File: src/rtl/dp_ram_march_ctrl.sv
// ---------------------------------------------------------------------------
// dp_ram_march_ctrl
//
// Self-test sequencer for a dual-port RAM. While a test runs it owns the
// RAM's read and write ports and executes a four-element march:
//   M0  ascending   write P0
//   M1  ascending   read (expect P0), write P1
//   M2  descending  read (expect P1), write P0
//   M3  ascending   read (expect P0)
// with P0 = all-zeros and P1 = all-ones. Every read is compared against the
// expected background; pass/fail status and first-failure diagnostics are
// kept until the next test starts.
//
// Ports:
//   clk, rst_n          clock, asynchronous active-low reset
//   start               single-cycle test request, honoured only when idle
//   abort               stops a running test at the next edge
//   rd_en, rd_addr      RAM read port (data_out valid one cycle after rd_en)
//   wr_en, wr_addr      RAM write port
//   data_in             RAM write data
//   data_mask_in        RAM write bit mask, always all-ones
//   data_out            RAM read data
//   busy                test in progress; selects this block at the RAM mux
//   done                sticky: last test ran to completion
//   fail                sticky: last test saw at least one miscompare
//   fail_addr           address of the first miscompare
//   fail_syndrome       data_out ^ expected at the first miscompare
//   fail_count          saturating miscompare counter
//   cur_elem            march element currently running
// ---------------------------------------------------------------------------
module dp_ram_march_ctrl #(
    parameter int ADDR_WIDTH     = 4,
    parameter int DATA_WIDTH     = 32,
    parameter bit STOP_ON_FAIL   = 1'b0,
    parameter int FAIL_CNT_WIDTH = 8
) (
    input  logic                      clk,
    input  logic                      rst_n,
    input  logic                      start,
    input  logic                      abort,
    output logic                      rd_en,
    output logic [ADDR_WIDTH-1:0]     rd_addr,
    output logic                      wr_en,
    output logic [ADDR_WIDTH-1:0]     wr_addr,
    output logic [DATA_WIDTH-1:0]     data_in,
    output logic [DATA_WIDTH-1:0]     data_mask_in,
    input  logic [DATA_WIDTH-1:0]     data_out,
    output logic                      busy,
    output logic                      done,
    output logic                      fail,
    output logic [ADDR_WIDTH-1:0]     fail_addr,
    output logic [DATA_WIDTH-1:0]     fail_syndrome,
    output logic [FAIL_CNT_WIDTH-1:0] fail_count,
    output logic [1:0]                cur_elem
);

    localparam logic [ADDR_WIDTH-1:0] LAST_ADDR = '1;

    typedef enum logic [1:0] {
        IDLE,
        WR,
        RD,
        CHK
    } state_t;

    state_t                    state, state_next;
    logic [1:0]                elem, elem_next;
    logic [ADDR_WIDTH-1:0]     addr, addr_next;
    logic                      done_next, fail_next;
    logic [ADDR_WIDTH-1:0]     fail_addr_next;
    logic [DATA_WIDTH-1:0]     fail_syndrome_next;
    logic [FAIL_CNT_WIDTH-1:0] fail_count_next;

    logic [DATA_WIDTH-1:0]     expected;
    logic                      miscompare;
    logic                      elem_last_addr;

    // RAM controls come only from registered state/address, so nothing on
    // start/abort/data_out can reach them combinationally. Writes happen in
    // WR (M0) and in the CHK cycle of M1/M2, never in the same cycle as RD.
    assign rd_en        = (state == RD);
    assign wr_en        = (state == WR) ||
                          ((state == CHK) && ((elem == 2'd1) || (elem == 2'd2)));
    assign rd_addr      = addr;
    assign wr_addr      = addr;
    assign data_in      = ((state == CHK) && (elem == 2'd1)) ? '1 : '0;
    assign data_mask_in = '1;
    assign busy         = (state != IDLE);
    assign cur_elem     = elem;

    // Only M2 reads back P1; M1 and M3 expect P0. M2 is the one descending
    // element, so its final address is 0 instead of DEPTH-1.
    assign expected       = (elem == 2'd2) ? '1 : '0;
    assign miscompare     = (state == CHK) && (data_out != expected);
    assign elem_last_addr = (elem == 2'd2) ? (addr == '0) : (addr == LAST_ADDR);

    // State and datapath registers.
    always_ff @(posedge clk or negedge rst_n) begin
        if (!rst_n) begin
            state         <= IDLE;
            elem          <= 2'd0;
            addr          <= '0;
            done          <= 1'b0;
            fail          <= 1'b0;
            fail_addr     <= '0;
            fail_syndrome <= '0;
            fail_count    <= '0;
        end else begin
            state         <= state_next;
            elem          <= elem_next;
            addr          <= addr_next;
            done          <= done_next;
            fail          <= fail_next;
            fail_addr     <= fail_addr_next;
            fail_syndrome <= fail_syndrome_next;
            fail_count    <= fail_count_next;
        end
    end

    // Next-state, address sequencing and diagnostic capture.
    always_comb begin
        state_next         = state;
        elem_next          = elem;
        addr_next          = addr;
        done_next          = done;
        fail_next          = fail;
        fail_addr_next     = fail_addr;
        fail_syndrome_next = fail_syndrome;
        fail_count_next    = fail_count;

        case (state)
            IDLE: begin
                if (start && !abort) begin
                    state_next         = WR;
                    elem_next          = 2'd0;
                    addr_next          = '0;
                    done_next          = 1'b0;
                    fail_next          = 1'b0;
                    fail_addr_next     = '0;
                    fail_syndrome_next = '0;
                    fail_count_next    = '0;
                end
            end
            WR: begin
                if (addr == LAST_ADDR) begin
                    state_next = RD;
                    elem_next  = 2'd1;
                    addr_next  = '0;
                end else begin
                    addr_next = addr + 1'b1;
                end
            end
            RD: begin
                state_next = CHK;
            end
            CHK: begin
                if (miscompare) begin
                    fail_next = 1'b1;
                    if (fail_count != '1) begin
                        fail_count_next = fail_count + 1'b1;
                    end
                    // Only the first miscompare of a test is recorded.
                    if (fail_count == '0) begin
                        fail_addr_next     = addr;
                        fail_syndrome_next = data_out ^ expected;
                    end
                end
                if (miscompare && STOP_ON_FAIL) begin
                    state_next = IDLE;
                    done_next  = 1'b1;
                    addr_next  = '0;
                end else if (elem_last_addr) begin
                    if (elem == 2'd3) begin
                        state_next = IDLE;
                        done_next  = 1'b1;
                        addr_next  = '0;
                    end else begin
                        state_next = RD;
                        elem_next  = elem + 2'd1;
                        addr_next  = (elem == 2'd1) ? LAST_ADDR : '0;
                    end
                end else begin
                    state_next = RD;
                    addr_next  = (elem == 2'd2) ? (addr - 1'b1) : (addr + 1'b1);
                end
            end
            default: begin
                state_next = IDLE;
            end
        endcase

        // Abort overrides everything: the test ends unfinished and the
        // diagnostics keep whatever they held before this cycle.
        if (abort && (state != IDLE)) begin
            state_next         = IDLE;
            addr_next          = '0;
            done_next          = 1'b0;
            fail_next          = fail;
            fail_addr_next     = fail_addr;
            fail_syndrome_next = fail_syndrome;
            fail_count_next    = fail_count;
        end
    end

endmodule

File: config.mk
export PLATFORM = ihp-sg13g2
export DESIGN_NAME = dp_ram_march_ctrl
export DESIGN_NICKNAME = d
export VERILOG_FILES = /design/src/rtl/dp_ram_march_ctrl.sv
export SDC_FILE = /design/constraint.sdc
export NUM_CORES = 1
export LEC_CHECK = 0
export BUFFER_PORTS_ARGS = -buffer_cell sg13g2_buf_2
export CORE_ASPECT_RATIO = 1.75
export CORE_MARGIN = 25
export CORE_UTILIZATION = 35
export CTS_BUF_LIST = sg13g2_buf_4 sg13g2_buf_8
export CTS_CLUSTER_DIAMETER = 60
export CTS_CLUSTER_SIZE = 7
export DETAILED_ROUTE_END_ITERATION = 16
export GPL_ROUTABILITY_DRIVEN = 0
export SLEW_MARGIN = 40
export SYNTH_ARGS = -nofsm -noshare
export SYNTH_HDL_FRONTEND = slang
export SYNTH_SLANG_ARGS = --single-unit
File: constraint.sdc
create_clock -name clk -period 2.1 [get_ports clk]
set_input_delay 0.21 -clock clk [delete_from_list [all_inputs] [get_ports clk]]
set_output_delay 0.21 -clock clk [all_outputs]
set_load 0.02 [all_outputs]
==> metrics.cfg, run 1 <==
[clocking]
cts_buffers = 9
cts_hold_buf = 0
cts_tree = built
cts-root-buf = buf_8
cts_sinks = 54
cts_resized = 0
cts_buffer_depth = 2
clkTransAtPathRegs_ns = 0.03
htree_levels = 3
clock_latency_ns = 0.18
post-cts-setup-buffers = 0

[status]
status = finished, final reports clean

[timing]
fmax_ghz = 0.588
drv_slew = 0
slew_headroom_pct = 85.3
tightest_slew_ns = 0.370
finalCritPeriodShare_pct = 81.0
fanout_violations = 0
final_hold_viol_count = 0
clock_skew_ns = 0.00353
rsz0062_at_grt = no
fin_setup_tns_ns = 0
finalCriticalPeriod_ns = 1.70
setup_viol = 0
setup_slack_ns = 0.398

[cells_and_area]
fill_cells = 1116
final_util_pct = 42.1
stdcell_area_um2 = 7440
seqCellArea_um2 = 2650
antenna_cells = 0
multi_input_area_um2 = 2870
synthToLayoutAreaGrowth_pct = 16.3
fin_nets = 560
drive_above_1_share_pct = 27.3

[detailed_routing]
vias_per_cell = 5.64
drtAntennaViolNets = 0
wl_metal2_um = 7890
drt_first_pass_iters = 4
routed_wl_um = 16500
drc = 0
wl_per_cell_um = 31.6
dr_wl_metal3_um = 8400
num_vias = 2954
drt_iter0_drc = 149
wl_metal4_um = 254

[synth]
syn_area_um2 = 6400
synth-seq-cells = 54
synth_ff_type = dfrbpq_1
synthCells = 402
yosys_warnings = 1
yosysTopAreaCellShare_pct = 41.4
ys_types = 34
yosys-top-cells-count = buf_1, dfrbpq_1, nor2_1
netlist_top_cells_area = dfrbpq_1, mux2_1, buf_1, xnor2_1, nor2_1
post-synth-top-count-cell = buf_1
synth.avg_cell_area_um2 = 15.9
ys_seq_area_share_pct = 41.4
synth_top_area_cell = dfrbpq_1

[place]
dp.final_hpwl_um = 14200
port_buffers = 126
place_area_um2 = 7220
post-place-ws_ns = 0.374

[die]
core_um2 = 17700
die_y_um = 229
start_util_pct = 36.2
nWellTaps = 0
dieWidth_um = 152
pin_count = 159
die_area_um2 = 34800
row_count = 46

[global_route]
gr-total-overflow = 0
grt_pass1_wl_um = 24200
antenna_found_initial = 0
grt_max_degree = 9
grt_use_total_pct = 6.46
grt_pass1_vias = 3101

[power]
power_density_nw_per_um2 = 318
p_int_w = 0.00189
leakage_nw = 674
switching_share_pct = 20.1
combPwrFrac_pct = 14.7
seq_power_share_pct = 61.4
p_total_w = 0.00237
power_frac_clock_pct = 23.9
switchingPower_w = 0.000477
peakVddDrop_uv = 2520

[critical_path]
reg2reg_from = state[0]$_DFFE_PN0P_
cp_max_fo = 8
cp-start-kind = flip-flop
endpoint_kind = output pin
critPathRequiredTime_ns = 1.89
worstPathArrival_ns = 1.49
crit_start = state[0]$_DFFE_PN0P_
worst-setup-path-type = reg -> out

[worst_hold_path]
hold_path.class = in -> async

[run]
cap_violations = 0

==> cells by family after synthesis <==
group / synth area share [%]
and+or+nand+nor: 18.5
buffers and inverters: 13.7
DFF: 41.4
AOI/OAI and AO/OA: 7.46
muxes: 10.9
xor gates and xnor gates: 7.94
other: 0.113
==> per-stage QoR <==
step | hold WS, ns | cells
floorplan | 0.307 | 433
global placement | 0.290 | 513
detailed placement | 0.294 | 513
CTS | 0.236 | 524
global route | 0.232 | 524
finish | 0.240 | 524
==> flip-flops by register name, indices dropped and copies added, names as in the netlist <==
| signal | count |
|---|---|
| cur_elem | 2 |
| done | 1 |
| fail | 1 |
| fail_addr | 4 |
| fail_count | 8 |
| fail_syndrome | 32 |
| rd_addr | 4 |
| state | 2 |
==> worst max-delay path: stages, from the launching register on <==
cell      delay [ns]
dfrbpq_1        0.26
buf_1           0.20
nand3_1         0.13
nor2_1          0.23
buf_1           0.19
buf_1           0.16
buf_2           0.14
==> cell type report <==
class                      count  share of cell area [%]
clock buffer                   9                    2.85
clock inverter                 2                   0.146
inverter                       7                   0.512
multi-input combinational    254                    38.6
sequential                    54                    35.5
tie                           32                    3.12
timing repair buffer         166                    19.3
==> power by group through the flow <==
stage	clock network [W]	registers (W)	logic, W
floorplan	0	0.00148	0.000240
global placement	0	0.00147	0.000341
detailed placement	0	0.00147	0.000347
CTS	0.000579	0.00146	0.000348
global route	0.000613	0.00146	0.000381
finish	0.000566	0.00146	0.000349
==> placed cells by master, fill, tap and decap left out, drive strengths merged <==
| master | instances |
|---|---|
| nand2 | 11 |
| nand3 | 5 |
| and3 | 2 |
| dfrbpq | 54 |
| and2 | 10 |
| nor4 | 11 |
| or2 | 2 |
| nand4 | 12 |
| xor2 | 1 |
| o21ai | 28 |
| and4 | 1 |
| tiehi | 32 |
| nand3b | 4 |
| a221oi | 3 |
| inv | 9 |
| nor2 | 47 |
| a22oi | 2 |
| mux2 | 38 |
| nand2b | 6 |
| or4 | 4 |
| buf | 175 |
| xnor2 | 34 |
| nor3 | 10 |
| a21o | 2 |
| a21oi | 14 |
| nor2b | 7 |
==> final timing paths <==
check	to	slack [ns]	depth (start not counted)
worst max-delay path	data_in[26]	0.40	6
worst min-delay path	fail_count[2]$_DFFE_PN0P_	0.24	1
worst max register to register	fail_count[5]$_DFFE_PN0P_	0.48	8
worst min register to register	fail$_DFFE_PN0P_	0.30	2
max in group asynchronous	fail_syndrome[26]$_DFFE_PN0P_	1.24	4
min in group clk	fail$_DFFE_PN0P_	0.30	2
==> metal layers <==
layer	GRT usage (%)	share of wire, %	up-vias
Metal5	0	0	-
Metal4	0.0395	1.5	0
Metal3	11.2	51	48
Metal2	15.0	48	1340
Metal1	-	-	1566
(Power assumes the default switching activity.)
==> run 2: changes to the inputs <==
==> constraint.sdc (replaced) <==
create_clock -name clk -period 1.76 [get_ports clk]
set_input_delay 0.176 -clock clk [delete_from_list [all_inputs] [get_ports clk]]
set_output_delay 0.176 -clock clk [all_outputs]
set_load 0.02 [all_outputs]
==> run 2 against run 1 <==
Compared with the run above:
- combinational power up 21%
- critical endpoint is now fail_syndrome[26]$_DFFE_PN0P_
- routed wire length rose by 2.5%
- final cell count is 0.95% higher
- core utilization is 0.45 points higher
- largest cell class unchanged
- via count is 4.9% higher
- clock-buffer cell count unchanged
- non-clock buffer count grew 5
==> metrics.cfg, run 2 (synthesized netlist as in run 1, its figures left out) <==
[place]
dp.final_hpwl_um = 14600  ; +2.6%
dp_cells = 518  ; +0.97%
post-place-ws_ns = 0.0493  ; -0.325 ns
port_buffers = 126  ; unchanged

[detailed_routing]
wl_per_cell_um = 32.1  ; +1.5%
drc = 0  ; unchanged
drt_first_pass_iters = 5  ; +1
wl_metal4_um = 496  ; +95%
dr_wl_metal3_um = 8410  ; about the same
num_vias = 3098  ; +4.9%
routed_wl_um = 17000  ; +2.5%
wl_metal2_um = 8050  ; +2.1%
drt_iter0_drc = 150  ; +0.67%
vias_per_cell = 5.86  ; +3.9%
drtAntennaViolNets = 0  ; unchanged

[timing]
fanout_violations = 0  ; unchanged
setup_slack_ns = 0.171  ; -0.227 ns
tightest_slew_ns = 0.331  ; -0.0383 ns
setup_viol = 0  ; unchanged
final_hold_viol_count = 0  ; unchanged
rsz0062_at_grt = no
drv_slew = 0  ; unchanged
finalCriticalPeriod_ns = 1.59
fmax_ghz = 0.629
slew_headroom_pct = 86.8  ; +1.5 points
fin_setup_tns_ns = 0  ; unchanged
finalCritPeriodShare_pct = 90.3
clock_skew_ns = 0.00633  ; +0.00280 ns

[power]
leakage_nw = 667  ; -1.0%
peakVddDrop_uv = 3730  ; +48%
power_density_nw_per_um2 = 376  ; +18%

[die]
start_util_pct = 36.2  ; unchanged
nWellTaps = 0  ; unchanged
core_um2 = 17700  ; unchanged
pin_count = 159  ; unchanged
die_y_um = 229  ; unchanged
row_count = 46  ; unchanged
die_area_um2 = 34800  ; unchanged
dieWidth_um = 152  ; unchanged

[global_route]
gr-total-overflow = 0  ; unchanged
antenna_found_initial = 0  ; unchanged
grt_pass1_vias = 3127  ; +0.84%
grt_max_degree = 9  ; unchanged
grt_use_total_pct = 6.47  ; +0.0085 points
grt_pass1_wl_um = 24000  ; -0.48%

[clocking]
clkTransAtPathRegs_ns = 0.03  ; about the same
cts_tree = built
cts_sinks = 54  ; unchanged
cts-root-buf = buf_8
cts_buffers = 9  ; unchanged
clock_latency_ns = 0.18  ; about the same
post-cts-setup-buffers = 0  ; unchanged
htree_levels = 3  ; unchanged
cts_buffer_depth = 2  ; unchanged

[cells_and_area]
largest_reg_flops = 32  ; unchanged
antenna_cells = 0  ; unchanged
instances_no_fill = 529  ; +0.95%
final_common_cell = buf_2
synthToLayoutAreaGrowth_pct = 17.6
regMostFlops = fail_syndrome
drive_above_1_share_pct = 28.4  ; +1.1 points
final_cell_mix = buf_2, dfrbpq_1, nor2_1
largestRegisters = fail_syndrome (32), fail_count (8)
fin_nets = 565  ; +0.89%

[worst_hold_path]
hold_path.class = in -> reg

[run]
cap_violations = 0  ; unchanged

[critical_path]
cp_max_fo = 8  ; unchanged
slowest_stage = dfrbpq_1
crit_family = compound AO/OA/AOI/OAI gates
critical_path.cell_chain = nand2_1, nor3_1, a22oi_1, o21ai_1, a21oi_2, buf_1, mux2_1
worst-setup-path-type = reg -> reg
slowest_delay_ns = 0.26  ; about the same
worstPathArrival_ns = 1.65  ; +0.16 ns
critPathRequiredTime_ns = 1.82  ; -0.07 ns
cp-start-kind = flip-flop
endpoint_kind = flip-flop
worstPathBufferInverterCount = 1  ; -3

[status]
status = finished, final reports clean

run 2: cell type report:
type | count | area [µm²]
fill | 1130 | 10200
multi-input combinational | 254 | 2870
sequential | 54 | 2650
timing repair buffer | 171 | 1510
tie | 32 | 232
clock buffer | 9 | 212
inverter | 7 | 38.1
clock inverter | 2 | 10.9
run 2: per-layer routing:
metal / vias to the layer above / share of wire, % / track usage, %
Metal5: - / 0 / 0
Metal4: 0 / 2.9 / 0
Metal3: 75 / 50 / 10.9
Metal2: 1445 / 47 / 15.5
Metal1: 1578 / - / -
run 2: path summary, 6_finish.rpt:
kind                                 startpoint                             to  slack, ns  cells past startpoint
max                        state[0]$_DFFE_PN0P_  fail_syndrome[26]$_DFFE_PN0P_       0.17                      7
min                                       abort           state[0]$_DFFE_PN0P_       0.21                      3
max reg2reg                state[0]$_DFFE_PN0P_  fail_syndrome[26]$_DFFE_PN0P_       0.17                      7
min reg2reg                    done$_DFFE_PN0P_               done$_DFFE_PN0P_       0.31                      2
max in group asynchronous                 rst_n  fail_syndrome[25]$_DFFE_PN0P_       1.01                      3
min in group asynchronous                 rst_n      fail_count[2]$_DFFE_PN0P_       0.22                      1
run 2: where the power goes:
part / internal [W] / total [W] / switching (W)
Combinational: 0.000170 / 0.000423 / 0.000253
Clock: 0.000380 / 0.000668 / 0.000288
Sequential: 0.00171 / 0.00174 / 0.0000276
run 2: worst min-delay path: cells and delay by family:
kind                   cells  cell delay (ns)
and+or+nand+nor            1             0.07
buffers and inverters      2             0.11
run 2: metrics by stage:
stage / power [W] / cell area [µm²] / hold WS (ns) / utilization (%)
after CTS: 0.00285 / 7520 / 0.197 / 42.5
after floorplan: 0.00206 / 6620 / 0.273 / -
after detailed placement: 0.00217 / 7300 / 0.290 / 41.2
after global routing: 0.00294 / 7520 / 0.213 / 42.5
final: 0.00283 / 7520 / 0.210 / 42.5
after global placement: 0.00216 / 7300 / 0.295 / 41.2
run 2: timing repair:
action / CTS / global route
hold buffers: 0 / 0
endpoints found under the setup margin: 0 / 8
resized for setup: 0 / 1
==> run 3: changes to the inputs <==
--- a/config.mk
+++ b/config.mk
@@ -14,6 +14,7 @@
 export CTS_CLUSTER_SIZE = 7
 export DETAILED_ROUTE_END_ITERATION = 16
 export GPL_ROUTABILITY_DRIVEN = 0
+export SKIP_LAST_GASP = 1
 export SLEW_MARGIN = 40
 export SYNTH_ARGS = -nofsm -noshare
 export SYNTH_HDL_FRONTEND = slang
==> constraint.sdc (replaced) <==
create_clock -name clk -period 1.76 [get_ports clk]
set_input_delay 0.352 -clock clk [delete_from_list [all_inputs] [get_ports clk]]
set_output_delay 0.352 -clock clk [all_outputs]
set_load 0.02 [all_outputs]
==> run 3 against run 2 <==
Compared with the run above:
- non-clock buffer count increased by 1
- register-to-register slack better by 0.11 ns
- fmax rose by 0.22%
- setup slack better by 0.0035 ns
- power barely moved
- clock-buffer cell count did not move
- routed wire length is 0.83% lower
- global-route usage about the same
- first-iteration DRC count shrank 20%
- sequential power hardly changed
- sequential share of layout area is 0.15 points lower
- die area did not move
- critical path type is now in -> reg
- largest power group unchanged
==> metrics.cfg, run 3 (synthesized netlist as in run 1, its figures left out) <==
[critical_path]
worst-setup-path-type = in -> reg
reg2reg_from = cur_elem[1]$_DFFE_PN0P_
critPathRequiredTime_ns = 1.81  ; about the same
r2r_end = fail_syndrome[0]$_DFFE_PN0P_
endpoint_kind = flip-flop
worstPathArrival_ns = 1.63  ; -0.02 ns
reg2reg_depth = 7  ; unchanged
cp_max_fo = 8  ; unchanged
r2r_setup_slack_ns = 0.28  ; +0.11 ns
cp-start-kind = input port

[global_route]
grt_use_total_pct = 6.48  ; +0.017 points
grt_pass1_wl_um = 24200  ; +0.81%
grt_max_degree = 9  ; unchanged
antenna_found_initial = 0  ; unchanged
grt_pass1_vias = 3155  ; +0.90%
gr-total-overflow = 0  ; unchanged

[die]
row_count = 46  ; unchanged
dieWidth_um = 152  ; unchanged
start_util_pct = 36.2  ; unchanged
pin_count = 159  ; unchanged
die_area_um2 = 34800  ; unchanged
die_y_um = 229  ; unchanged
nWellTaps = 0  ; unchanged
core_um2 = 17700  ; unchanged

[detailed_routing]
drt_first_pass_iters = 5  ; unchanged
dr_wl_metal3_um = 8370  ; -0.40%
num_vias = 3016  ; -2.6%
wl_metal4_um = 393  ; -21%
routed_wl_um = 16800  ; -0.83%
drt_iter0_drc = 120  ; -20%
wl_metal2_um = 8040  ; -0.12%
wl_per_cell_um = 31.7  ; -1.0%
vias_per_cell = 5.69  ; -2.8%
highest_layer = Metal5
drtAntennaViolNets = 0  ; unchanged
drc = 0  ; unchanged

[timing]
tightest_slew_ns = 0.268  ; -0.0635 ns
rsz0062_at_grt = no
fmax_ghz = 0.631  ; +0.22%
clock_skew_ns = 0.00377  ; -0.00257 ns
final_hold_viol_count = 0  ; unchanged
finalCritPeriodShare_pct = 90.1  ; -0.20 points
fin_setup_tns_ns = 0  ; unchanged
fanout_violations = 0  ; unchanged
setup_slack_ns = 0.174  ; +0.00346 ns
setup_viol = 0  ; unchanged
slew_headroom_pct = 89.3  ; +2.5 points
finalCriticalPeriod_ns = 1.59  ; -0.00346 ns
drv_slew = 0  ; unchanged

[clocking]
post-cts-setup-buffers = 0  ; unchanged
cts_tree = built
cts_buffer_depth = 2  ; unchanged
htree_levels = 3  ; unchanged
cts-root-buf = buf_8
clkTransAtPathRegs_ns = 0.03  ; about the same
cts_hold_buf = 0  ; unchanged
cts_resized = 0  ; unchanged
cts_sinks = 54  ; unchanged
cts_buffers = 9  ; unchanged
clock_latency_ns = 0.18  ; about the same

[status]
status = finished, final reports clean

[cells_and_area]
antenna_cells = 0  ; unchanged
final_cell_mix = buf_2, dfrbpq_1, nor2_1
largestRegisters = fail_syndrome (32), fail_count (8)
fin_nets = 566  ; +0.18%
fill_cells = 1126  ; -0.35%
drive_above_1_share_pct = 29.1  ; +0.70 points
largest_reg_flops = 32  ; unchanged
synthToLayoutAreaGrowth_pct = 18.1
final_common_cell = buf_2
regMostFlops = fail_syndrome

[worst_hold_path]
hold_end = fail$_DFFE_PN0P_
holdPathStages = 2  ; -1
hold_path.class = reg -> reg
hp-start = fail$_DFFE_PN0P_

[place]
dp.final_hpwl_um = 14500  ; -0.23%
post-place-ws_ns = 0.00323  ; -0.0461 ns
port_buffers = 126  ; unchanged

[run]
cap_violations = 0  ; unchanged

[power]
leakage_nw = 668  ; +0.12%
peakVddDrop_uv = 2790  ; -25%
power_density_nw_per_um2 = 375  ; -0.41%

==> run 3: changes by cell type in the layout (fill, tap and decap cells not counted), sizes merged <==
cell,delta
buf,+1
==> run 3: critical path: stages <==
cell and delay, ns:
buf_2 0.07, nor4_1 0.26, nand4_1 0.17, mux2_1 0.17, buf_1 0.08, o21ai_1 0.13
buf_2 0.16, buf_2 0.11, o21ai_1 0.08, o21ai_1 0.05
==> run 3: routing by layer <==
layer	track usage, %	vias to the layer above
Metal1	-	1582
Metal2	15.5	1363
Metal3	11.0	69
Metal4	0	2
Metal5	0	-
==> run 3: cell type report <==
type / count / area, µm² / share of cell area [%]
flip-flops and latches: 54 / 2650 / 35.0
clock inverters: 2 / 10.9 / 0.144
clock buffers: 9 / 212 / 2.81
inverters: 7 / 38.1 / 0.504
tie cells: 32 / 232 / 3.07
repair buffers: 172 / 1550 / 20.5
multi-input cells: 254 / 2870 / 38.0
==> run 3: stage by stage <==
step | power [W] | area [µm²] | util (%) | cells | hold WS (ns)
after floorplan | 0.00206 | 6620 | - | 433 | 0.332
after global placement | 0.00217 | 7330 | 41.4 | 519 | 0.295
after detailed placement | 0.00217 | 7330 | 41.4 | 519 | 0.300
after CTS | 0.00285 | 7560 | 42.7 | 530 | 0.309
after global routing | 0.00294 | 7560 | 42.7 | 530 | 0.323
final | 0.00283 | 7560 | 42.7 | 530 | 0.306
==> run 3: worst max-delay path by stage <==
stage	to	cells after the start	startpoint
floorplan	data_in[10]	3	cur_elem[0]$_DFFE_PN0P_
global placement	fail_count[3]$_DFFE_PN0P_	10	data_out[4]
detailed placement	fail_count[1]$_DFFE_PN0P_	10	data_out[14]
CTS	data_in[24]	6	cur_elem[0]$_DFFE_PN0P_
global route	data_in[24]	6	cur_elem[0]$_DFFE_PN0P_
finish	fail_count[1]$_DFFE_PN0P_	10	data_out[4]
==> run 3: report_power, final <==
group | internal (W) | switching [W]
Clock | 0.000380 | 0.000291
Combinational | 0.000172 | 0.000250
Sequential | 0.00171 | 0.0000256
